The PDK used here is ASAP7 with modified .lib files: the timing, capacitance and power values were changed, while the .lef, .gds and wire RC files are unchanged. All results below are for the modified .lib, and differ from what the original PDK gives.

File: src/rtl/fetch_unit_pkg.sv
// Shared types and constants for the instruction fetch stage.
// Imported by fetch_unit and fetch_buffer.
package fetch_unit_pkg;

  localparam int DATA_WIDTH  = 32;
  localparam int INSTR_BYTES = 4;

  typedef enum logic [1:0] {
    FETCH_IDLE,
    FETCH_REQ,
    FETCH_WAIT
  } fetch_state_e;

endpackage

File: src/rtl/fetch_buffer.sv
// Single-entry instruction register between fetch and decode.
// Flush wins over load; load wins over consumption.
module fetch_buffer
  import fetch_unit_pkg::*;
(
  input  logic                  clk_i,
  input  logic                  rst_ni,
  input  logic                  load_i,
  input  logic                  flush_i,
  input  logic                  ready_i,
  input  logic [DATA_WIDTH-1:0] instr_i,
  input  logic [DATA_WIDTH-1:0] pc_i,
  output logic                  valid_o,
  output logic [DATA_WIDTH-1:0] instr_o,
  output logic [DATA_WIDTH-1:0] pc_o
);

  logic                  valid_q, valid_d;
  logic [DATA_WIDTH-1:0] instr_q, instr_d;
  logic [DATA_WIDTH-1:0] pc_q, pc_d;

  always_comb begin
    valid_d = valid_q;
    instr_d = instr_q;
    pc_d    = pc_q;
    if (flush_i) begin
      valid_d = 1'b0;
    end else if (load_i) begin
      valid_d = 1'b1;
      instr_d = instr_i;
      pc_d    = pc_i;
    end else if (valid_q && ready_i) begin
      valid_d = 1'b0;
    end
  end

  always_ff @(posedge clk_i or negedge rst_ni) begin
    if (!rst_ni) begin
      valid_q <= 1'b0;
      instr_q <= '0;
      pc_q    <= '0;
    end else begin
      valid_q <= valid_d;
      instr_q <= instr_d;
      pc_q    <= pc_d;
    end
  end

  assign valid_o = valid_q;
  assign instr_o = instr_q;
  assign pc_o    = pc_q;

endmodule

File: src/rtl/fetch_unit.sv
// Instruction fetch stage: PC, one-outstanding imem request FSM,
// redirect handling with wrong-path discard, single-entry output.
module fetch_unit
  import fetch_unit_pkg::*;
#(
  parameter logic [DATA_WIDTH-1:0] RESET_PC = 32'h0000_0000
) (
  input  logic                  clk_i,
  input  logic                  rst_ni,
  input  logic                  en_i,
  output logic                  imem_req_o,
  output logic [DATA_WIDTH-1:0] imem_addr_o,
  input  logic                  imem_gnt_i,
  input  logic                  imem_rvalid_i,
  input  logic [DATA_WIDTH-1:0] imem_rdata_i,
  input  logic                  branch_take_i,
  input  logic [DATA_WIDTH-1:0] branch_target_i,
  output logic                  instr_valid_o,
  output logic [DATA_WIDTH-1:0] instr_o,
  output logic [DATA_WIDTH-1:0] instr_pc_o,
  input  logic                  instr_ready_i,
  output logic                  misalign_o
);

  fetch_state_e          state_q, state_d;
  logic [DATA_WIDTH-1:0] pc_q, pc_d;
  logic [DATA_WIDTH-1:0] ipc_q, ipc_d;
  logic                  disc_q, disc_d;
  logic                  mis_q, mis_d;
  logic                  buf_valid;
  logic                  can_issue;
  logic                  issue;
  logic                  load;
  logic [DATA_WIDTH-1:0] tgt_al;

  assign tgt_al      = {branch_target_i[DATA_WIDTH-1:2], 2'b00};
  assign can_issue   = !buf_valid || instr_ready_i;
  assign imem_req_o  = (state_q == FETCH_REQ) && can_issue;
  assign imem_addr_o = pc_q;
  assign issue       = imem_req_o && imem_gnt_i;
  assign misalign_o  = mis_q;

  always_comb begin
    state_d = state_q;
    pc_d    = pc_q;
    ipc_d   = ipc_q;
    disc_d  = disc_q;
    load    = 1'b0;
    mis_d   = branch_take_i && (branch_target_i[1:0] != 2'b00);
    unique case (state_q)
      FETCH_IDLE: begin
        if (en_i) state_d = FETCH_REQ;
      end
      FETCH_REQ: begin
        if (issue) begin
          ipc_d   = pc_q;
          disc_d  = branch_take_i;
          state_d = FETCH_WAIT;
        end else if (!en_i) begin
          state_d = FETCH_IDLE;
        end
      end
      FETCH_WAIT: begin
        if (imem_rvalid_i) begin
          load    = !disc_q && !branch_take_i;
          disc_d  = 1'b0;
          state_d = en_i ? FETCH_REQ : FETCH_IDLE;
          if (load) pc_d = ipc_q + DATA_WIDTH'(INSTR_BYTES);
        end else if (branch_take_i) begin
          disc_d = 1'b1;
        end
      end
      default: state_d = FETCH_IDLE;
    endcase
    // Redirect overrides any sequential PC update.
    if (branch_take_i) pc_d = tgt_al;
  end

  always_ff @(posedge clk_i or negedge rst_ni) begin
    if (!rst_ni) begin
      state_q <= FETCH_IDLE;
      pc_q    <= RESET_PC;
      ipc_q   <= '0;
      disc_q  <= 1'b0;
      mis_q   <= 1'b0;
    end else begin
      state_q <= state_d;
      pc_q    <= pc_d;
      ipc_q   <= ipc_d;
      disc_q  <= disc_d;
      mis_q   <= mis_d;
    end
  end

  fetch_buffer u_buf (
    .clk_i   (clk_i),
    .rst_ni  (rst_ni),
    .load_i  (load),
    .flush_i (branch_take_i),
    .ready_i (instr_ready_i),
    .instr_i (imem_rdata_i),
    .pc_i    (ipc_q),
    .valid_o (buf_valid),
    .instr_o (instr_o),
    .pc_o    (instr_pc_o)
  );

  assign instr_valid_o = buf_valid;

endmodule

File: config.mk
export PLATFORM = asap7
export DESIGN_NAME = fetch_unit
export DESIGN_NICKNAME = d
export VERILOG_FILES = /design/src/rtl/fetch_unit_pkg.sv /design/src/rtl/fetch_buffer.sv /design/src/rtl/fetch_unit.sv
export SDC_FILE = /design/constraint.sdc
export NUM_CORES = 1
export LEC_CHECK = 0
export BC_NLDM_LIB_FILES = /design/modified/asap7sc7p5t_AO_RVT_FF_nldm_211120.lib /design/modified/asap7sc7p5t_INVBUF_RVT_FF_nldm_220122.lib /design/modified/asap7sc7p5t_OA_RVT_FF_nldm_211120.lib /design/modified/asap7sc7p5t_SIMPLE_RVT_FF_nldm_211120.lib /design/modified/asap7sc7p5t_SEQ_RVT_FF_nldm_220123.lib
export BUFFER_PORTS_ARGS = -buffer_cell BUFx4_ASAP7_75t_R
export CAP_MARGIN = 20
export CELL_PAD_IN_SITES_DETAIL_PLACEMENT = 1
export CELL_PAD_IN_SITES_GLOBAL_PLACEMENT = 1
export CORE_MARGIN = 2
export CORE_UTILIZATION = 45
export CORNER = BC
export CTS_BUF_LIST = BUFx4_ASAP7_75t_R BUFx8_ASAP7_75t_R
export DETAILED_ROUTE_END_ITERATION = 8
export PLACE_DENSITY_LB_ADDON = 0.1
export SLEW_MARGIN = 15
export SYNTH_ARGS = -nofsm -noshare
export SYNTH_HDL_FRONTEND = slang
export SYNTH_SLANG_ARGS = --single-unit
File: constraint.sdc
# times in ps, capacitances in fF
create_clock -name clk_i -period 433 [get_ports clk_i]
set_input_delay 21.65 -clock clk_i [delete_from_list [all_inputs] [get_ports clk_i]]
set_output_delay 21.65 -clock clk_i [all_outputs]
set_load 10 [all_outputs]
File: asap7_excerpts/config.mk
# Some lines of asap7/config.mk
# The design's config.mk overrides what is set with ?=.
export DONT_USE_CELLS          = *x1p*_ASAP7* *xp*_ASAP7*
export DONT_USE_CELLS          += SDF* ICG*
export IO_PLACER_H             ?= M4
export IO_PLACER_V             ?= M5
export MIN_ROUTING_LAYER       ?= M2
export MIN_CLK_ROUTING_LAYER   ?= M4
export MAX_ROUTING_LAYER       ?= M7
File: asap7_excerpts/tech.lef
# Some lines of asap7/lef/asap7_tech_1x_201209.lef
LAYER M2
  TYPE ROUTING ;
  DIRECTION HORIZONTAL ;
  WIDTH 0.018 ;
  PITCH 0.045 0.036 ;
END M2
LAYER M3
  TYPE ROUTING ;
  DIRECTION VERTICAL ;
  PITCH 0.036 ;
  WIDTH 0.018 ;
END M3
LAYER M4
  TYPE ROUTING ;
  DIRECTION HORIZONTAL ;
  PITCH 0.048 ;
  WIDTH 0.024 ;
END M4
LAYER M5
  TYPE ROUTING ;
  DIRECTION VERTICAL ;
  PITCH 0.048 ;
  WIDTH 0.024 ;
END M5
LAYER M6
  TYPE ROUTING ;
  DIRECTION HORIZONTAL ;
  PITCH 0.064 ;
  WIDTH 0.032 ;
END M6
LAYER M7
  TYPE ROUTING ;
  DIRECTION VERTICAL ;
  PITCH 0.064 ;
  WIDTH 0.032 ;
  TYPE ROUTING ;
  DIRECTION VERTICAL ;
END M7
# Some lines of asap7/lef/asap7sc7p5t_28_R_1x_220121a.lef
SITE asap7sc7p5t
  CLASS CORE ;
  SIZE 0.054 BY 0.270 ;
END asap7sc7p5t
File: asap7_excerpts/setRC.tcl
# Some lines of asap7/setRC.tcl
# Resistance in kohm and capacitance in fF, per um of wire. Final timing uses extracted values instead.
set_layer_rc -layer M2 -resistance 4.62311E-02 -capacitance 1.84542E-01
set_layer_rc -layer M3 -resistance 3.63251E-02 -capacitance 1.53955E-01
set_layer_rc -layer M4 -resistance 2.03083E-02 -capacitance 1.89434E-01
set_layer_rc -layer M5 -resistance 1.93005E-02 -capacitance 1.71593E-01
set_layer_rc -layer M6 -resistance 1.18619E-02 -capacitance 1.76146E-01
set_layer_rc -layer M7 -resistance 1.25311E-02 -capacitance 1.47030E-01
set_wire_rc -signal -resistance 3.23151E-02 -capacitance 1.73323E-01
set_wire_rc -clock -resistance 5.13971E-02 -capacitance 1.44549E-01
File: asap7_excerpts/modified/cells.lib
/* modified .lib (not the original values) */
/* Excerpt of the modified library that the flow read. It holds, for a selection of cell families,
   the type with the most instances after synthesis (run 1). Some cells of the worst setup path
   after synthesis (run 1) are included. Some of that path's arcs have their delay table, with only
   the index points near the path's slews and loads. Of an arc's conditions, only those that set its
   delay on the path are kept. Further tables are examples, with their first few index points only.
   All files have the units and conditions of the first. Other cells, attributes and tables are
   omitted. */
/* /design/modified/asap7sc7p5t_AO_RVT_FF_nldm_211120.lib (modified) */
library (asap7sc7p5t_AO_RVT_FF_nldm_211120) {
  delay_model : table_lookup;
  capacitive_load_unit (1,ff);
  leakage_power_unit : "1pW";
  time_unit : "1ps";
  voltage_unit : "1V";
  input_threshold_pct_fall : 50;
  input_threshold_pct_rise : 50;
  nom_voltage : 0.77;
  output_threshold_pct_fall : 50;
  output_threshold_pct_rise : 50;
  slew_lower_threshold_pct_fall : 10;
  slew_lower_threshold_pct_rise : 10;
  slew_upper_threshold_pct_fall : 90;
  slew_upper_threshold_pct_rise : 90;
  lu_table_template (delay_template_7x7_x1) {
    variable_1 : input_net_transition;
    variable_2 : total_output_net_capacitance;
  }
  cell (AO21x1_ASAP7_75t_R) {
    area : 0.08748;
    leakage_power () {
      value : 31.9859;
    }
    pin (Y) {
      direction : output;
      function : "(A1 * A2) + (B)";
      timing () {
        related_pin : "A1";
        timing_sense : positive_unate;
        timing_type : combinational;
        cell_rise (delay_template_7x7_x1) {
          index_1 ("5, 10, 20");
          index_2 ("0.72, 1.44");
          values ( \
            "10.5827, 12.535", \
            "11.3363, 13.2917", \
            "12.5839, 14.5751" \
          );
        }
      }
    }
    pin (A1) {
      direction : input;
      capacitance : 0.613808;
      rise_capacitance : 0.613808;
      fall_capacitance : 0.605481;
    }
    pin (A2) {
      direction : input;
      capacitance : 0.627831;
      rise_capacitance : 0.627831;
      fall_capacitance : 0.627661;
    }
    pin (B) {
      direction : input;
      capacitance : 0.628118;
      rise_capacitance : 0.62055;
      fall_capacitance : 0.628118;
    }
  }
}
/* /design/modified/asap7sc7p5t_INVBUF_RVT_FF_nldm_220122.lib (modified) */
library (asap7sc7p5t_INVBUF_RVT_FF_nldm_211120) {
  lu_table_template (delay_template_7x7_x1) {
    variable_1 : input_net_transition;
    variable_2 : total_output_net_capacitance;
  }
  cell (BUFx2_ASAP7_75t_R) {
    area : 0.0729;
    leakage_power () {
      value : 44.3591;
    }
    pin (Y) {
      direction : output;
      function : "A";
    }
    pin (A) {
      direction : input;
      capacitance : 0.657828;
      rise_capacitance : 0.657828;
      fall_capacitance : 0.657445;
    }
  }
  cell (BUFx3_ASAP7_75t_R) {
    area : 0.08748;
    pin (Y) {
      direction : output;
      function : "A";
      timing () {
        related_pin : "A";
        timing_sense : positive_unate;
        timing_type : combinational;
        cell_rise (delay_template_7x7_x1) {
          index_1 ("5, 10, 20");
          index_2 ("11.52, 23.04, 46.08");
          values ( \
            "23.8464, 35.26, 57.8962", \
            "25.4984, 36.9136, 59.5463", \
            "28.4809, 39.8999, 62.5497" \
          );
        }
      }
    }
    pin (A) {
      direction : input;
      capacitance : 0.790605;
      rise_capacitance : 0.790437;
      fall_capacitance : 0.790605;
    }
  }
  cell (INVx1_ASAP7_75t_R) {
    area : 0.04374;
    leakage_power () {
      value : 16.3081;
    }
    pin (Y) {
      direction : output;
      function : "!A";
      timing () {
        related_pin : "A";
        timing_sense : negative_unate;
        timing_type : combinational;
        cell_rise (delay_template_7x7_x1) {
          index_1 ("10, 20, 40");
          index_2 ("0.72, 1.44");
          values ( \
            "7.40664, 9.8251", \
            "9.7287, 12.9412", \
            "12.9725, 17.2325" \
          );
        }
      }
    }
    pin (A) {
      direction : input;
      capacitance : 0.758925;
      rise_capacitance : 0.758883;
      fall_capacitance : 0.758925;
    }
  }
}
/* /design/modified/asap7sc7p5t_OA_RVT_FF_nldm_211120.lib (modified) */
library (asap7sc7p5t_OA_RVT_FF_nldm_211120) {
  lu_table_template (delay_template_7x7_x1) {
    variable_1 : input_net_transition;
    variable_2 : total_output_net_capacitance;
  }
  power_lut_template (power_template_7x7_x1) {
    variable_1 : input_transition_time;
    variable_2 : total_output_net_capacitance;
  }
  cell (OA21x2_ASAP7_75t_R) {
    area : 0.10206;
    leakage_power () {
      value : 43.8054;
    }
    pin (Y) {
      direction : output;
      function : "(A1 * B) + (A2 * B)";
      timing () {
        related_pin : "B";
        timing_sense : positive_unate;
        timing_type : combinational;
        when : "(A1 * !A2)";
        cell_rise (delay_template_7x7_x1) {
          index_1 ("10, 20");
          index_2 ("1.44, 2.88, 5.76");
          values ( \
            "20.7378, 23.8225, 29.1211", \
            "22.9072, 25.9875, 31.2904" \
          );
        }
      }
      internal_power () {
        related_pin : "B";
        when : "(!A1 * A2)";
        rise_power (power_template_7x7_x1) {
          index_1 ("5, 10");
          index_2 ("1.44, 2.88, 5.76");
          values ( \
            "0.214467, 0.224392, 0.235452", \
            "0.208639, 0.217906, 0.229553" \
          );
        }
      }
    }
    pin (A1) {
      direction : input;
      capacitance : 0.742028;
      rise_capacitance : 0.732144;
      fall_capacitance : 0.742028;
    }
    pin (A2) {
      direction : input;
      capacitance : 0.778188;
      rise_capacitance : 0.778188;
      fall_capacitance : 0.778105;
    }
    pin (B) {
      direction : input;
      capacitance : 0.763585;
      rise_capacitance : 0.763585;
      fall_capacitance : 0.755102;
    }
  }
}
/* /design/modified/asap7sc7p5t_SIMPLE_RVT_FF_nldm_211120.lib (modified) */
library (asap7sc7p5t_SIMPLE_RVT_FF_nldm_250407) {
  lu_table_template (delay_template_7x7) {
    variable_1 : input_net_transition;
    variable_2 : total_output_net_capacitance;
  }
  power_lut_template (power_template_7x7) {
    variable_1 : input_transition_time;
    variable_2 : total_output_net_capacitance;
  }
  cell (AND2x2_ASAP7_75t_R) {
    area : 0.08748;
    cell_leakage_power : 42.9531;
    leakage_power () {
      value : 42.9531;
    }
    pin (Y) {
      direction : output;
      function : "(A * B)";
    }
    pin (A) {
      direction : input;
      capacitance : 0.537251;
      rise_capacitance : 0.537251;
      fall_capacitance : 0.526524;
    }
    pin (B) {
      direction : input;
      capacitance : 0.54816;
      rise_capacitance : 0.547332;
      fall_capacitance : 0.54816;
    }
  }
  cell (AND3x1_ASAP7_75t_R) {
    area : 0.08748;
    pin (Y) {
      direction : output;
      function : "(A * B * C)";
      timing () {
        related_pin : "A";
        timing_sense : positive_unate;
        timing_type : combinational;
        cell_rise (delay_template_7x7) {
          index_1 ("5, 10, 20");
          index_2 ("0.72, 1.44");
          values ( \
            "24.8533, 28.8926", \
            "26.8347, 30.8515", \
            "30.7622, 34.8001" \
          );
        }
      }
    }
    pin (A) {
      direction : input;
      capacitance : 0.620656;
      rise_capacitance : 0.619801;
      fall_capacitance : 0.620656;
    }
    pin (B) {
      direction : input;
      capacitance : 0.581825;
      rise_capacitance : 0.581825;
      fall_capacitance : 0.571212;
    }
    pin (C) {
      direction : input;
      capacitance : 0.613146;
      rise_capacitance : 0.613146;
      fall_capacitance : 0.601804;
    }
  }
  cell (NAND2x1_ASAP7_75t_R) {
    area : 0.08748;
    cell_leakage_power : 46.7346;
    leakage_power () {
      value : 46.7346;
    }
    pin (Y) {
      direction : output;
      function : "(!A) + (!B)";
      timing () {
        related_pin : "B";
        timing_sense : negative_unate;
        timing_type : combinational;
        cell_fall (delay_template_7x7) {
          index_1 ("10, 20, 40, 80");
          index_2 ("1.44, 2.88");
          values ( \
            "9.25388, 12.7264", \
            "11.4525, 15.8974", \
            "14.1196, 19.9991", \
            "16.9156, 24.8015" \
          );
        }
      }
      internal_power () {
        related_pin : "B";
        rise_power (power_template_7x7) {
          index_1 ("5, 10, 20");
          index_2 ("0.72, 1.44");
          values ( \
            "0.352229, 0.3851", \
            "0.321254, 0.349773", \
            "0.310303, 0.327364" \
          );
        }
      }
    }
    pin (A) {
      direction : input;
      capacitance : 1.33794;
      rise_capacitance : 1.33794;
      fall_capacitance : 1.29618;
    }
    pin (B) {
      direction : input;
      capacitance : 1.33988;
      rise_capacitance : 1.33789;
      fall_capacitance : 1.33988;
    }
  }
  cell (NOR2x1_ASAP7_75t_R) {
    area : 0.08748;
    cell_leakage_power : 16.0555;
    leakage_power () {
      value : 16.0555;
    }
    pin (Y) {
      direction : output;
      function : "(!A * !B)";
      timing () {
        related_pin : "A";
        timing_sense : negative_unate;
        timing_type : combinational;
        cell_rise (delay_template_7x7) {
          index_1 ("5, 10, 20");
          index_2 ("0.72, 1.44");
          values ( \
            "8.64918, 11.0573", \
            "10.2028, 12.6877", \
            "12.2043, 15.167" \
          );
        }
      }
    }
    pin (A) {
      direction : input;
      capacitance : 1.26375;
      rise_capacitance : 1.22119;
      fall_capacitance : 1.26375;
    }
    pin (B) {
      direction : input;
      capacitance : 1.28086;
      rise_capacitance : 1.28086;
      fall_capacitance : 1.27859;
    }
  }
  cell (OR3x1_ASAP7_75t_R) {
    area : 0.08748;
    cell_leakage_power : 35.6753;
    leakage_power () {
      value : 35.6753;
    }
    pin (Y) {
      direction : output;
      function : "(A) + (B) + (C)";
      timing () {
        related_pin : "A";
        timing_sense : positive_unate;
        timing_type : combinational;
        cell_rise (delay_template_7x7) {
          index_1 ("5, 10");
          index_2 ("0.72, 1.44");
          values ( \
            "8.78727, 10.6182", \
            "10.0251, 11.8584" \
          );
        }
      }
    }
    pin (A) {
      direction : input;
      capacitance : 0.614473;
      rise_capacitance : 0.614473;
      fall_capacitance : 0.613319;
    }
    pin (B) {
      direction : input;
      capacitance : 0.576396;
      rise_capacitance : 0.565372;
      fall_capacitance : 0.576396;
    }
    pin (C) {
      direction : input;
      capacitance : 0.607492;
      rise_capacitance : 0.595173;
      fall_capacitance : 0.607492;
    }
  }
  cell (TIEHIx1_ASAP7_75t_R) {
    area : 0.04374;
    cell_leakage_power : 0.345938;
    leakage_power () {
      value : 0.345938;
    }
    pin (H) {
      direction : output;
      function : "1";
    }
  }
  cell (XOR2x2_ASAP7_75t_R) {
    area : 0.16038;
    cell_leakage_power : 111.981;
    leakage_power () {
      value : 111.981;
    }
    pin (Y) {
      direction : output;
      function : "(A * !B) + (!A * B)";
      timing () {
        related_pin : "A";
        timing_sense : non_unate;
        timing_type : combinational;
        cell_rise (delay_template_7x7) {
          index_1 ("5, 10");
          index_2 ("1.44, 2.88, 5.76");
          values ( \
            "23.4709, 26.0977, 30.5693", \
            "24.9618, 27.5928, 32.0635" \
          );
        }
      }
    }
    pin (A) {
      direction : input;
      capacitance : 0.886285;
      rise_capacitance : 0.81766;
      fall_capacitance : 0.886285;
    }
    pin (B) {
      direction : input;
      capacitance : 0.962749;
      rise_capacitance : 0.962749;
      fall_capacitance : 0.956928;
    }
  }
}
/* /design/modified/asap7sc7p5t_SEQ_RVT_FF_nldm_220123.lib (modified) */
library (asap7sc7p5t_SEQ_RVT_FF_nldm_220123) {
  lu_table_template (delay_template_7x7) {
    variable_1 : input_net_transition;
    variable_2 : total_output_net_capacitance;
  }
  power_lut_template (passive_power_template_7x1) {
    variable_1 : input_transition_time;
  }
  cell (DFFASRHQNx1_ASAP7_75t_R) {
    area : 0.37908;
    leakage_power () {
      value : 89.6154;
    }
    pin (QN) {
      direction : output;
      function : "IQN";
      timing () {
        related_pin : "CLK";
        timing_sense : non_unate;
        timing_type : rising_edge;
        cell_fall (delay_template_7x7) {
          index_1 ("5, 10");
          index_2 ("2.88, 5.76");
          values ( \
            "45.3539, 54.6982", \
            "46.8457, 56.1872" \
          );
        }
      }
    }
    pin (CLK) {
      direction : input;
      capacitance : 0.447805;
      rise_capacitance : 0.447805;
      fall_capacitance : 0.447633;
      internal_power () {
        when : "(!D * !RESETN * !SETN * !QN)";
        rise_power (passive_power_template_7x1) {
          index_1 ("5, 10, 20");
          values ( \
            "0.364605, 0.359329, 0.354219" \
          );
        }
      }
    }
    pin (D) {
      direction : input;
      capacitance : 0.554852;
      rise_capacitance : 0.554852;
      fall_capacitance : 0.552255;
    }
    pin (RESETN) {
      direction : input;
      capacitance : 0.714589;
      rise_capacitance : 0.714589;
      fall_capacitance : 0.71227;
    }
    pin (SETN) {
      direction : input;
      capacitance : 1.03637;
      rise_capacitance : 1.03428;
      fall_capacitance : 1.03637;
    }
    ff (IQN,IQNN) {
      clear : "!SETN";
      clocked_on : "CLK";
      next_state : "!D";
      preset : "!RESETN";
    }
  }
}
Results with the modified .lib:
The excerpt's cells in the synthesized netlist (run 1)
{"lib_cell": "DFFASRHQNx1", "count": 133, "area_um2": 50.418}
{"lib_cell": "INVx1", "count": 112, "area_um2": 4.899}
{"lib_cell": "NAND2x1", "count": 68, "area_um2": 5.949}
{"lib_cell": "OA21x2", "count": 66, "area_um2": 6.736}
{"lib_cell": "AO21x1", "count": 44, "area_um2": 3.849}
{"lib_cell": "AND2x2", "count": 36, "area_um2": 3.149}
{"lib_cell": "BUFx2", "count": 26, "area_um2": 1.895}
{"lib_cell": "OR3x1", "count": 18, "area_um2": 1.575}
{"lib_cell": "XOR2x2", "count": 14, "area_um2": 2.245}
{"lib_cell": "BUFx3", "count": 12, "area_um2": 1.050}
{"lib_cell": "NOR2x1", "count": 10, "area_um2": 0.875}
{"lib_cell": "AND3x1", "count": 8, "area_um2": 0.700}
{"lib_cell": "TIEHIx1", "count": 1, "area_um2": 0.044}
{"lib_cell": "types not in the excerpt (18)", "count": 82, "area_um2": 10.221}
{"lib_cell": "all cells", "count": 630, "area_um2": 93.604}

Slew, load and delay along the worst setup path after synthesis (run 1)
Ideal clock, no wire load.
{"block": "synth_launch", "kind": "register to register", "launch_clock_arrival_ps": 0.0}
{"lib_cell": "DFFASRHQNx1", "arc": "CLK -> QN", "edges": "rise -> fall", "in_slew_ps": 0.0, "fanout": 6, "output_load_fF": 4.93, "cell_delay_ps": 50.5}
{"lib_cell": "INVx1", "arc": "A -> Y", "edges": "fall -> rise", "in_slew_ps": 35.5, "fanout": 2, "output_load_fF": 1.24, "cell_delay_ps": 15.2}
{"lib_cell": "AND3x1", "arc": "A -> Y", "edges": "rise -> rise", "in_slew_ps": 18.3, "fanout": 1, "output_load_fF": 0.79, "cell_delay_ps": 30.5}
{"lib_cell": "BUFx3", "arc": "A -> Y", "edges": "rise -> rise", "in_slew_ps": 15.4, "fanout": 3, "output_load_fF": 11.82, "cell_delay_ps": 27.4}
{"lib_cell": "NAND2x1", "arc": "B -> Y", "edges": "rise -> fall", "in_slew_ps": 29.5, "fanout": 2, "output_load_fF": 1.45, "cell_delay_ps": 12.8}
{"lib_cell": "BUFx3", "arc": "A -> Y", "edges": "fall -> fall", "in_slew_ps": 16.7, "fanout": 10, "output_load_fF": 8.12, "cell_delay_ps": 24.6}
{"lib_cell": "BUFx3", "arc": "A -> Y", "edges": "fall -> fall", "in_slew_ps": 18.5, "fanout": 10, "output_load_fF": 13.40, "cell_delay_ps": 30.0}
{"lib_cell": "NAND2x1", "arc": "B -> Y", "edges": "fall -> rise", "in_slew_ps": 27.9, "fanout": 1, "output_load_fF": 0.76, "cell_delay_ps": 13.3}
{"lib_cell": "OA21x2", "arc": "B -> Y", "edges": "rise -> rise", "in_slew_ps": 19.4, "fanout": 1, "output_load_fF": 0.55, "cell_delay_ps": 20.9}
{"block": "synth_capture", "arrival_time_ps": 225.1, "t_required_ps": 418.5, "path_slack_ps": 193.5}

Results with the modified .lib:
==> results.sh, run 1 <==
export IMPL_cp_slowest_cell="AND5x2"
export IMPL_power_density_mw_per_mm2=19200
export IMPL_power_leakage_nw=31.8
export IMPL_place_hpwl_mm=1.74
export IMPL_start_kind="flop"
export IMPL_ys_ff_latch=133
export IMPL_status="finished with violations"
export IMPL_wl_per_cell_um=2.29
export IMPL_port_buffers=169
export IMPL_finalCritPeriodShare=0.731
export IMPL_ctsHtreeMaxLevel=4
export IMPL_initial_core_util=0.464
export IMPL_grt_pass1_wl_mm=4.01
export IMPL_yosysWarnings=1
export IMPL_synth_largest_type_area_fraction=0.539
export IMPL_dieArea_sq_um=339
export IMPL_rsz0062_at_grt="false"
export IMPL_die_height_um=18.4
export IMPL_synth_async_reset_ratio=1.00
export IMPL_pre_cts_ws_ps=122
export IMPL_hold_slack_ps=-0.0842
export IMPL_dr_first_iter_drc_count=237
export IMPL_yosys_top_cells_count="133 x DFFASRHQNx1, 112 x INVx1, 68 x NAND2x1"
export IMPL_cts_setup_buffers=0
export IMPL_timing_fmax_mhz=3160
export IMPL_cts_root_buf="BUFx4"
export IMPL_layout_setup_ws_ps=116
export IMPL_cts_buffers=17
export IMPL_violations="negative hold slack"
export IMPL_cpPeakStageDelay_ps=56
export IMPL_grt_max_degree=110
export IMPL_io_pins=170
export IMPL_drc=0
export IMPL_crit_chain="INVx1 > AND5x2 > BUFx3 > AND2x2 > AO221x1"
export IMPL_path_max_fanout=64
export IMPL_viasPerCell=6.55
export IMPL_cts_sinks=133
export IMPL_yosysMostFrequentCell="DFFASRHQNx1"
export IMPL_core_rowCount=52
export IMPL_clk_path_buf_depth=2
export IMPL_fin_skew_ps=5.52
export IMPL_crit_type="reg2reg"
export IMPL_core_area_sq_um=202
export IMPL_wl_mm=2.62
export IMPL_synth_area_leaders="DFFASRHQNx1 54%, OA21x2 7.2%, NAND2x1 6.4%"
export IMPL_nNetsFinal=1099
export IMPL_grt_pass1_vias=7491
export IMPL_slew_violations=0
export IMPL_crit_family="simple AND/OR/NAND/NOR gates"
export IMPL_ys_seq_area_frac=0.539
export IMPL_die_w_um=18.4
export IMPL_synth_top_area_cell="DFFASRHQNx1"
export IMPL_grt_ovfl_total=0
export IMPL_clk_latency_ps=68
export IMPL_drive_above_1_share=0.437
export IMPL_worstSetupEndpointType="flop"
export IMPL_place_congestion=0.545
export IMPL_tns_ps=0
export IMPL_peakVddDrop_uv=5280
export IMPL_clk_pin_slew_ps=14
export IMPL_fin_crit_ps=317
export IMPL_tightest_slew_ps=205
export IMPL_synth_distinct_cells=31
export IMPL_avgSynthCellArea_sq_um=0.149
export IMPL_hold_path_class="in2async"
export IMPL_totalPowerFinal_mw=2.49
export IMPL_dr_pass1_iters=4
export IMPL_cap_violations=0
export IMPL_areaGrowthSynthToFinish_pct=38.6
export IMPL_synth_cells=630
export IMPL_slew_headroom=0.359
export IMPL_antenna_left=0
export IMPL_cp_arrival_ps=369
export IMPL_vias=7504
export IMPL_gr_usage_all_layers=0.0912
export IMPL_finalSetupViolCount=0
export IMPL_n_antenna_cell=0
export IMPL_cts_tree="done"
export IMPL_worst_ep_required_time_ps=486
export IMPL_cp_num_buf_inv=2
export IMPL_synth_area_sq_um=93.6
export IMPL_hold_viol=1
export IMPL_ys_flop_type="DFFASRHQNx1"
-- layer usage --
metal,up-vias,GRT usage,routed length [um]
M5,0,0.0309,129
M1,2700,-,-
M3,485,0.197,1370
M7,-,0,0
M6,0,0,0
M2,4201,0.177,870
M4,118,0.0403,251
-- worst paths after layout --
path,endpoint,cells after the start,startpoint,slack (ps)
max in group asynchronous,disc_q$_DFFE_PN0P_,5,rst_ni,349
max reg2reg,imem_addr_o[2]$_DFFE_PN0P_,5,state_q[1]$_DFFE_PN0P_,116
min reg2reg,u_buf.pc_o[2]$_DFFE_PN0P_,1,u_buf.pc_o[2]$_DFFE_PN0P_,38
max,imem_addr_o[2]$_DFFE_PN0P_,5,state_q[1]$_DFFE_PN0P_,116
min in group clk_i,imem_addr_o[11]$_DFFE_PN0P_,4,branch_target_i[11],4
min,u_buf.pc_o[7]$_DFFE_PN0P_,4,rst_ni,-0.08
-- layout make-up --
type / count / area (sq um)
fill: 1543 / 72.0
sequential: 133 / 50.4
multi-input combinational: 342 / 34.8
timing repair buffer: 289 / 26.7
tie: 133 / 5.82
inverter: 112 / 4.90
clock buffer: 20 / 3.21
tap: 104 / 3.03
clock inverter: 12 / 0.846
-- sequential cells by signal, summed over array words and instances (netlist names) --
register,count
disc_q,1
imem_addr_o,32
ipc_q,32
misalign_o,1
state_q,2
u_buf.instr_o,32
u_buf.pc_o,32
u_buf.valid_o,1
-- kinds of logic after synthesis --
kind of cell | after synthesis | synth area share
AO/OA/AOI/OAI | 158 | 0.182
other | 1 | 0.000467
flip-flops | 133 | 0.539
buffers and inverters | 154 | 0.0900
XOR/XNOR | 14 | 0.0240
AND/OR/NAND/NOR | 170 | 0.165
-- placed cells by master (no fill, tap or decap), types with 2 or more instances in the layout --
cell	n
OR4x1	14
OAI21x1	7
BUFx8	16
INVx1	112
OA21x2	66
BUFx6f	2
TIEHIx1	133
AND3x1	8
OR3x1	18
AO32x1	4
BUFx2	112
BUFx3	4
NOR2x1	10
AO221x1	14
NAND2x1	67
AO21x1	44
DFFASRHQNx1	133
BUFx16f	2
AO22x1	10
AOI21x1	6
BUFx4	173
INVx2	6
AND2x2	36
INVx4	4
INVx3	2
OR5x1	5
AO221x2	2
XOR2x2	14
OR2x2	8
-- power breakdown --
group | switching, mW | internal (mW) | leakage (nW) | total [mW]
combinational | 0.699 | 0.530 | 22.8 | 1.23
sequential | 0.131 | 0.717 | 7.32 | 0.848
clock | 0.181 | 0.231 | 1.67 | 0.411
-- what timing repair did --
item | CTS | global route
resized for setup | 0 | 0
hold buffers | 108 | 4
endpoints found under the hold margin | 69 | 58
-- stage by stage --
stage / area [sq um] / instances / hold slack, ps / util
floorplan: 99.4 / 762 / 5.25 / -
global placement: 117 / 999 / 37.4 / 0.579
CTS: 129 / 1139 / 0.831 / 0.638
detailed placement: 117 / 999 / 37.5 / 0.579
finish: 130 / 1145 / -0.0842 / 0.643
global route: 130 / 1145 / 0.111 / 0.643
-- worst reg2reg max path, stage delays in order, from the launching register on --
cell and delay, ps:
DFFASRHQNx1 51, INVx1 26, AND5x2 56, BUFx3 49
AND2x2 105, AO221x1 16
(Power assumes the default switching activity.)
==> run 2, diff against run 1 <==
ABC_AREA = 1   (was unset)
CORE_UTILIZATION = 41   (was 45)
clock period = 255 ps   (was 433 ps; I/O delays follow)
Results with the modified .lib:
==> run 2 against run 1 <==
  * The flow finishes with violations (negative hold slack, negative setup slack)
  * Via count is 15% higher
  * Combinational power is 140% higher
  * Clock power is 73% higher
  * Die area is 17% higher
  * Register-to-register slack worse by 130 ps
  * Worst setup slack worse by 130 ps
==> results.sh, run 2 <==
export IMPL_pre_cts_ws_ps=25.3
export IMPL_cts_root_buf="BUFx4"
export IMPL_cp_arrival_ps=327
export IMPL_final_cell_mix="204 x BUFx2, 170 x BUFx4, 147 x INVx1"
export IMPL_die_height_um=19.9
export IMPL_wl_m2_mm=1.15
export IMPL_avgSynthCellArea_sq_um=0.143
export IMPL_tns_ps=-172
export IMPL_violations="negative hold slack, negative setup slack"
export IMPL_antenna_left=0
export IMPL_cts_tree="done"
export IMPL_power_density_mw_per_mm2=35400
export IMPL_dieArea_sq_um=397
export IMPL_synth_largest_type_area_fraction=0.485
export IMPL_layout_commonest_cell="BUFx2"
export IMPL_grt_pass1_vias=8265
export IMPL_dpl_cell_area_sq_um=129
export IMPL_viasPerCell=6.27
export IMPL_crit_type="reg2reg"
export IMPL_cap_violations=0
export IMPL_grt_max_degree=61
export IMPL_core_rowCount=58
export IMPL_nNetsFinal=1314
export IMPL_synth_async_reset_ratio=1.00
export IMPL_port_buffers=169
export IMPL_clk_latency_ps=69
export IMPL_finalCritPeriodShare=1.07
export IMPL_areaGrowthSynthToFinish_pct=43.1
export IMPL_postLayoutCoreUtil=0.600
export IMPL_fin_skew_ps=4.73
export IMPL_status="finished with violations"
export IMPL_start_kind="flop"
export IMPL_power_leakage_nw=35.6
export IMPL_grt_pass1_wl_mm=4.61
export IMPL_clk_pin_slew_ps=15
export IMPL_io_pins=170
export IMPL_final_cell_area_sq_um=149
export IMPL_layout_setup_ws_ps=-17.5
export IMPL_wl_mm=3.06
export IMPL_m4WireLength_um=275
export IMPL_place_hpwl_mm=2.07
export IMPL_die_w_um=19.9
export IMPL_hold_slack_ps=-0.759
export IMPL_place_inst=1129
export IMPL_clk_path_buf_depth=2
export IMPL_ys_seq_area_frac=0.485
export IMPL_initial_core_util=0.419
export IMPL_wl_per_cell_um=2.23
export IMPL_synth_cells=729
export IMPL_ys_flop_type="DFFASRHQNx1"
export IMPL_dr_first_iter_drc_count=195
export IMPL_dr_pass1_iters=4
export IMPL_synth_distinct_cells=32
export IMPL_ctsHtreeMaxLevel=4
export IMPL_wl_m3_mm=1.49
export IMPL_synth_area_leaders="DFFASRHQNx1 49%, AO21x1 9.3%, NOR2x1 7.1%"
export IMPL_yosysWarnings=1
export IMPL_vias=8600
export IMPL_gr_usage_all_layers=0.0924
export IMPL_hold_viol=2
export IMPL_path_max_fanout=60
export IMPL_ys_ff_latch=133
export IMPL_cts_buffers=17
export IMPL_tightest_slew_ps=161
export IMPL_slew_headroom=0.497
export IMPL_drc=0
export IMPL_finalSetupViolCount=15
export IMPL_yosys_top_cells_count="147 x INVx1, 133 x DFFASRHQNx1, 110 x AO21x1"
export IMPL_yosysMostFrequentCell="INVx1"
export IMPL_core_area_sq_um=248
export IMPL_fin_crit_ps=273
export IMPL_final_cells=1372
export IMPL_slew_violations=0
export IMPL_synth_area_sq_um=104
export IMPL_synth_top_area_cell="DFFASRHQNx1"
export IMPL_n_antenna_cell=0
export IMPL_grt_ovfl_total=0
export IMPL_worst_ep_required_time_ps=310
export IMPL_cts_sinks=133
export IMPL_drive_above_1_share=0.440
export IMPL_timing_fmax_mhz=3670
export IMPL_totalPowerFinal_mw=5.27
export IMPL_hold_path_class="in2async"
export IMPL_place_congestion=0.548
export IMPL_peakVddDrop_uv=14200
export IMPL_worstSetupEndpointType="flop"
run 2: cell types whose count changed in the layout (fill, tap and decap cells not counted), sizes merged, moves of 16 or more:
cell   delta
AND2     -34
AO21     +65
AO31     +22
BUF     +105
INV      +40
NAND2    -29
NOR2     +76
OA21     -29
OR2      +31
OR3      -16
run 2: final timing paths:
check,from,to,slack [ps],cells after the start
setup / recovery,state_q[0]$_DFFE_PN0P_,u_buf.instr_o[20]$_DFFE_PN0P_,-18,7
setup reg to reg,state_q[0]$_DFFE_PN0P_,u_buf.instr_o[20]$_DFFE_PN0P_,-18,7
hold / removal,rst_ni,imem_addr_o[9]$_DFFE_PN0P_,-0.8,4
min in group clk_i,imem_rdata_i[7],u_buf.instr_o[7]$_DFFE_PN0P_,3,5
hold reg to reg,imem_addr_o[6]$_DFFE_PN0P_,ipc_q[6]$_DFFE_PN0P_,38,1
max in group asynchronous,rst_ni,u_buf.pc_o[21]$_DFFE_PN0P_,189,4
run 2: where the power goes:
group	total (mW)	leakage, nW	switching (mW)	internal (mW)
combinational	2.96	26.5	1.55	1.41
clock	0.709	1.69	0.329	0.380
sequential	1.61	7.40	0.303	1.30
run 2: metal layers:
metal / vias up / track usage / share of wire
M4: 114 / 0.0312 / 0.090
M1: 3218 / - / -
M2: 4766 / 0.205 / 0.38
M7: - / 0.00130 / 0.0016
M3: 498 / 0.187 / 0.49
M6: 2 / 0 / 0
M5: 2 / 0.0264 / 0.046
run 2: worst max-delay path: stages (launching register included):
cell and delay [ps]:
DFFASRHQNx1 46, INVx2 17, NOR2x2 19, AND3x4 43, BUFx24 29, NOR2x1 23, AO21x1 14, BUFx2 15
run 2: kinds of logic after synthesis:
kind of cell / after synthesis / synth area share
AOI/OAI and AO/OA: 216 / 0.237
other: 1 / 0.000421
xor gates and xnor gates: 10 / 0.0154
buffers and inverters: 183 / 0.0986
DFF: 133 / 0.485
and+or+nand+nor: 186 / 0.163
run 2: timing repair:
action,CTS,global route
gates resized for setup,5,6
hold endpoints to repair,123,7
setup buffers,1,6
pin swaps,0,5
endpoints found under the setup margin,1,24
hold buffers,197,7
run 2: final cells by class:
| cell class | count | area [sq um] |
|---|---|---|
| clock buffers | 18 | 3.00 |
| clock inverters | 14 | 1.06 |
| fillers | 1900 | 99.0 |
| inverters | 150 | 6.63 |
| multi-input cells | 412 | 43.4 |
| flip-flops and latches | 133 | 50.4 |
| well taps | 116 | 3.38 |
| tie cells | 133 | 5.82 |
| repair buffers | 396 | 35.0 |
==> run 3, diff against run 2 <==
CTS_BUF_LIST = BUFx8_ASAP7_75t_R   (was BUFx4_ASAP7_75t_R BUFx8_ASAP7_75t_R)
clock period = 248 ps   (was 255 ps; I/O delays follow)
Results with the modified .lib:
==> run 3 against run 2 <==
  * The flow now finishes without violations
  * Sequential cell count unchanged
  * Via count down 2.7%
  * Count of clock-buffer cells in the layout shrank 1
  * Total power fell by 0.80%
  * Die area unchanged
  * Worst setup slack improved by 27 ps
  * Critical endpoint unchanged
  * Highest routed layer is now M5
==> results.sh, run 3 (synthesized netlist as in run 2, its figures left out) <==
export IMPL_timing_fmax_mhz=4190
export IMPL_pre_cts_ws_ps=16.9
export IMPL_vias=8371
export IMPL_start_kind="flop"
export IMPL_drive_above_1_share=0.409
export IMPL_cp_arrival_ps=281
export IMPL_grt_ovfl_total=0
export IMPL_cap_violations=0
export IMPL_layout_commonest_cell="BUFx4"
export IMPL_initial_core_util=0.419
export IMPL_worstSetupEndpointType="flop"
export IMPL_worst_ep_required_time_ps=290
export IMPL_dr_first_iter_drc_count=149
export IMPL_postLayoutCoreUtil=0.581
export IMPL_power_density_mw_per_mm2=36300
export IMPL_hold_slack_ps=1.72
export IMPL_grt_pass1_wl_mm=4.34
export IMPL_finalCritPeriodShare=0.963
export IMPL_place_hpwl_mm=2.11
export IMPL_antenna_left=0
export IMPL_n_antenna_cell=0
export IMPL_cts_buffers=17
export IMPL_m4WireLength_um=289
export IMPL_hold_viol=0
export IMPL_power_leakage_nw=34.0
export IMPL_core_rowCount=58
export IMPL_ctsHtreeMaxLevel=4
export IMPL_hold_path_class="in2reg"
export IMPL_fin_crit_ps=239
export IMPL_dieArea_sq_um=397
export IMPL_layout_setup_ws_ps=9.20
export IMPL_clk_path_buf_depth=2
export IMPL_status="complete, no violations"
export IMPL_gr_usage_all_layers=0.0866
export IMPL_areaGrowthSynthToFinish_pct=38.5
export IMPL_wl_per_cell_um=2.21
export IMPL_grt_pass1_vias=7742
export IMPL_wl_m2_mm=1.12
export IMPL_drc=0
export IMPL_slew_violations=0
export IMPL_nNetsFinal=1255
export IMPL_viasPerCell=6.38
export IMPL_dr_pass1_iters=3
export IMPL_rsz0062_at_grt="false"
export IMPL_tns_ps=0
export IMPL_peakVddDrop_uv=14300
export IMPL_wl_m3_mm=1.36
export IMPL_cts_sinks=133
export IMPL_reg2reg_slack_ps=9
export IMPL_cts_root_buf="BUFx8"
export IMPL_clk_pin_slew_ps=15
export IMPL_final_cell_mix="168 x BUFx4, 148 x INVx1, 142 x BUFx2"
export IMPL_fin_skew_ps=3.46
export IMPL_core_area_sq_um=248
export IMPL_finalSetupViolCount=0
export IMPL_wl_mm=2.91
export IMPL_slew_headroom=0.627
export IMPL_tightest_slew_ps=119
export IMPL_grt_max_degree=36
export IMPL_cts_tree="done"
export IMPL_io_pins=170
export IMPL_crit_type="reg2reg"
export IMPL_clk_latency_ps=55
export IMPL_die_height_um=19.9
export IMPL_totalPowerFinal_mw=5.23
export IMPL_fillers=1874
export IMPL_port_buffers=169
export IMPL_place_congestion=0.555
export IMPL_path_max_fanout=23
export IMPL_die_w_um=19.9
==> run 3: changes by cell type in the layout (fill, tap and decap cells not counted), moves of 2 or more <==
cell	previous run	this run
NOR2x1	80	84
BUFx4	170	168
BUFx6f	6	9
BUFx2	204	142
NOR2x2	6	2
INVx3	4	6
==> run 3: through the flow <==
step | instance area [sq um] | instances
floorplan | 110 | 861
global placement | 129 | 1136
detailed placement | 129 | 1136
CTS | 143 | 1302
global route | 144 | 1313
finish | 144 | 1313
==> run 3: final cells by class <==
class	count	area, sq um	area share
clock buffers	17	2.97	0.0207
flip-flops and latches	133	50.4	0.350
clock inverters	15	1.11	0.00770
repair buffers	336	30.3	0.211
multi-input cells	413	43.3	0.301
well taps	116	3.38	0.0235
inverters	150	6.63	0.0461
tie cells	133	5.82	0.0404
==> run 3: power by group <==
group	internal [mW]	switching (mW)	total, mW
registers	1.34	0.308	1.65
clock network	0.387	0.336	0.723
logic	1.32	1.54	2.86
==> run 3: final timing paths <==
| kind | cells after the start | to | start |
|---|---|---|---|
| max in group asynchronous | 5 | imem_addr_o[16]$_DFFE_PN0P_ | rst_ni |
| min | 4 | u_buf.instr_o[4]$_DFFE_PN0P_ | imem_rdata_i[4] |
| max | 7 | u_buf.instr_o[20]$_DFFE_PN0P_ | disc_q$_DFFE_PN0P_ |
| min reg2reg | 1 | ipc_q[6]$_DFFE_PN0P_ | imem_addr_o[6]$_DFFE_PN0P_ |
| min in group asynchronous | 4 | u_buf.pc_o[12]$_DFFE_PN0P_ | rst_ni |
| max reg2reg | 7 | u_buf.instr_o[20]$_DFFE_PN0P_ | disc_q$_DFFE_PN0P_ |
==> run 3: per-layer routing <==
layer,up-vias,track usage,share of wire
M7,-,0.000433,0
M6,0,0.000155,0
M5,0,0.0261,0.046
M4,117,0.0280,0.099
M3,475,0.169,0.47
M2,4677,0.201,0.39
M1,3102,-,-
==> run 3: timing repair <==
action / 4_1_cts / 5_1_grt
endpoints found under the setup margin: 1 / 3
hold buffers: 133 / 9
endpoints found under the hold margin: 114 / 9
gates resized for setup: 0 / 1
gates cloned: 0 / 1
setup buffers: 1 / 1
pin swaps: 0 / 1
==> run 3: worst max-delay path, stage by stage, from the launching register on <==
cell and delay, ps:
DFFASRHQNx1 49, NAND2x2 28, INVx3 18, AND3x4 50, BUFx6f 29, NOR2x1 15
AO21x1 12, BUFx2 14
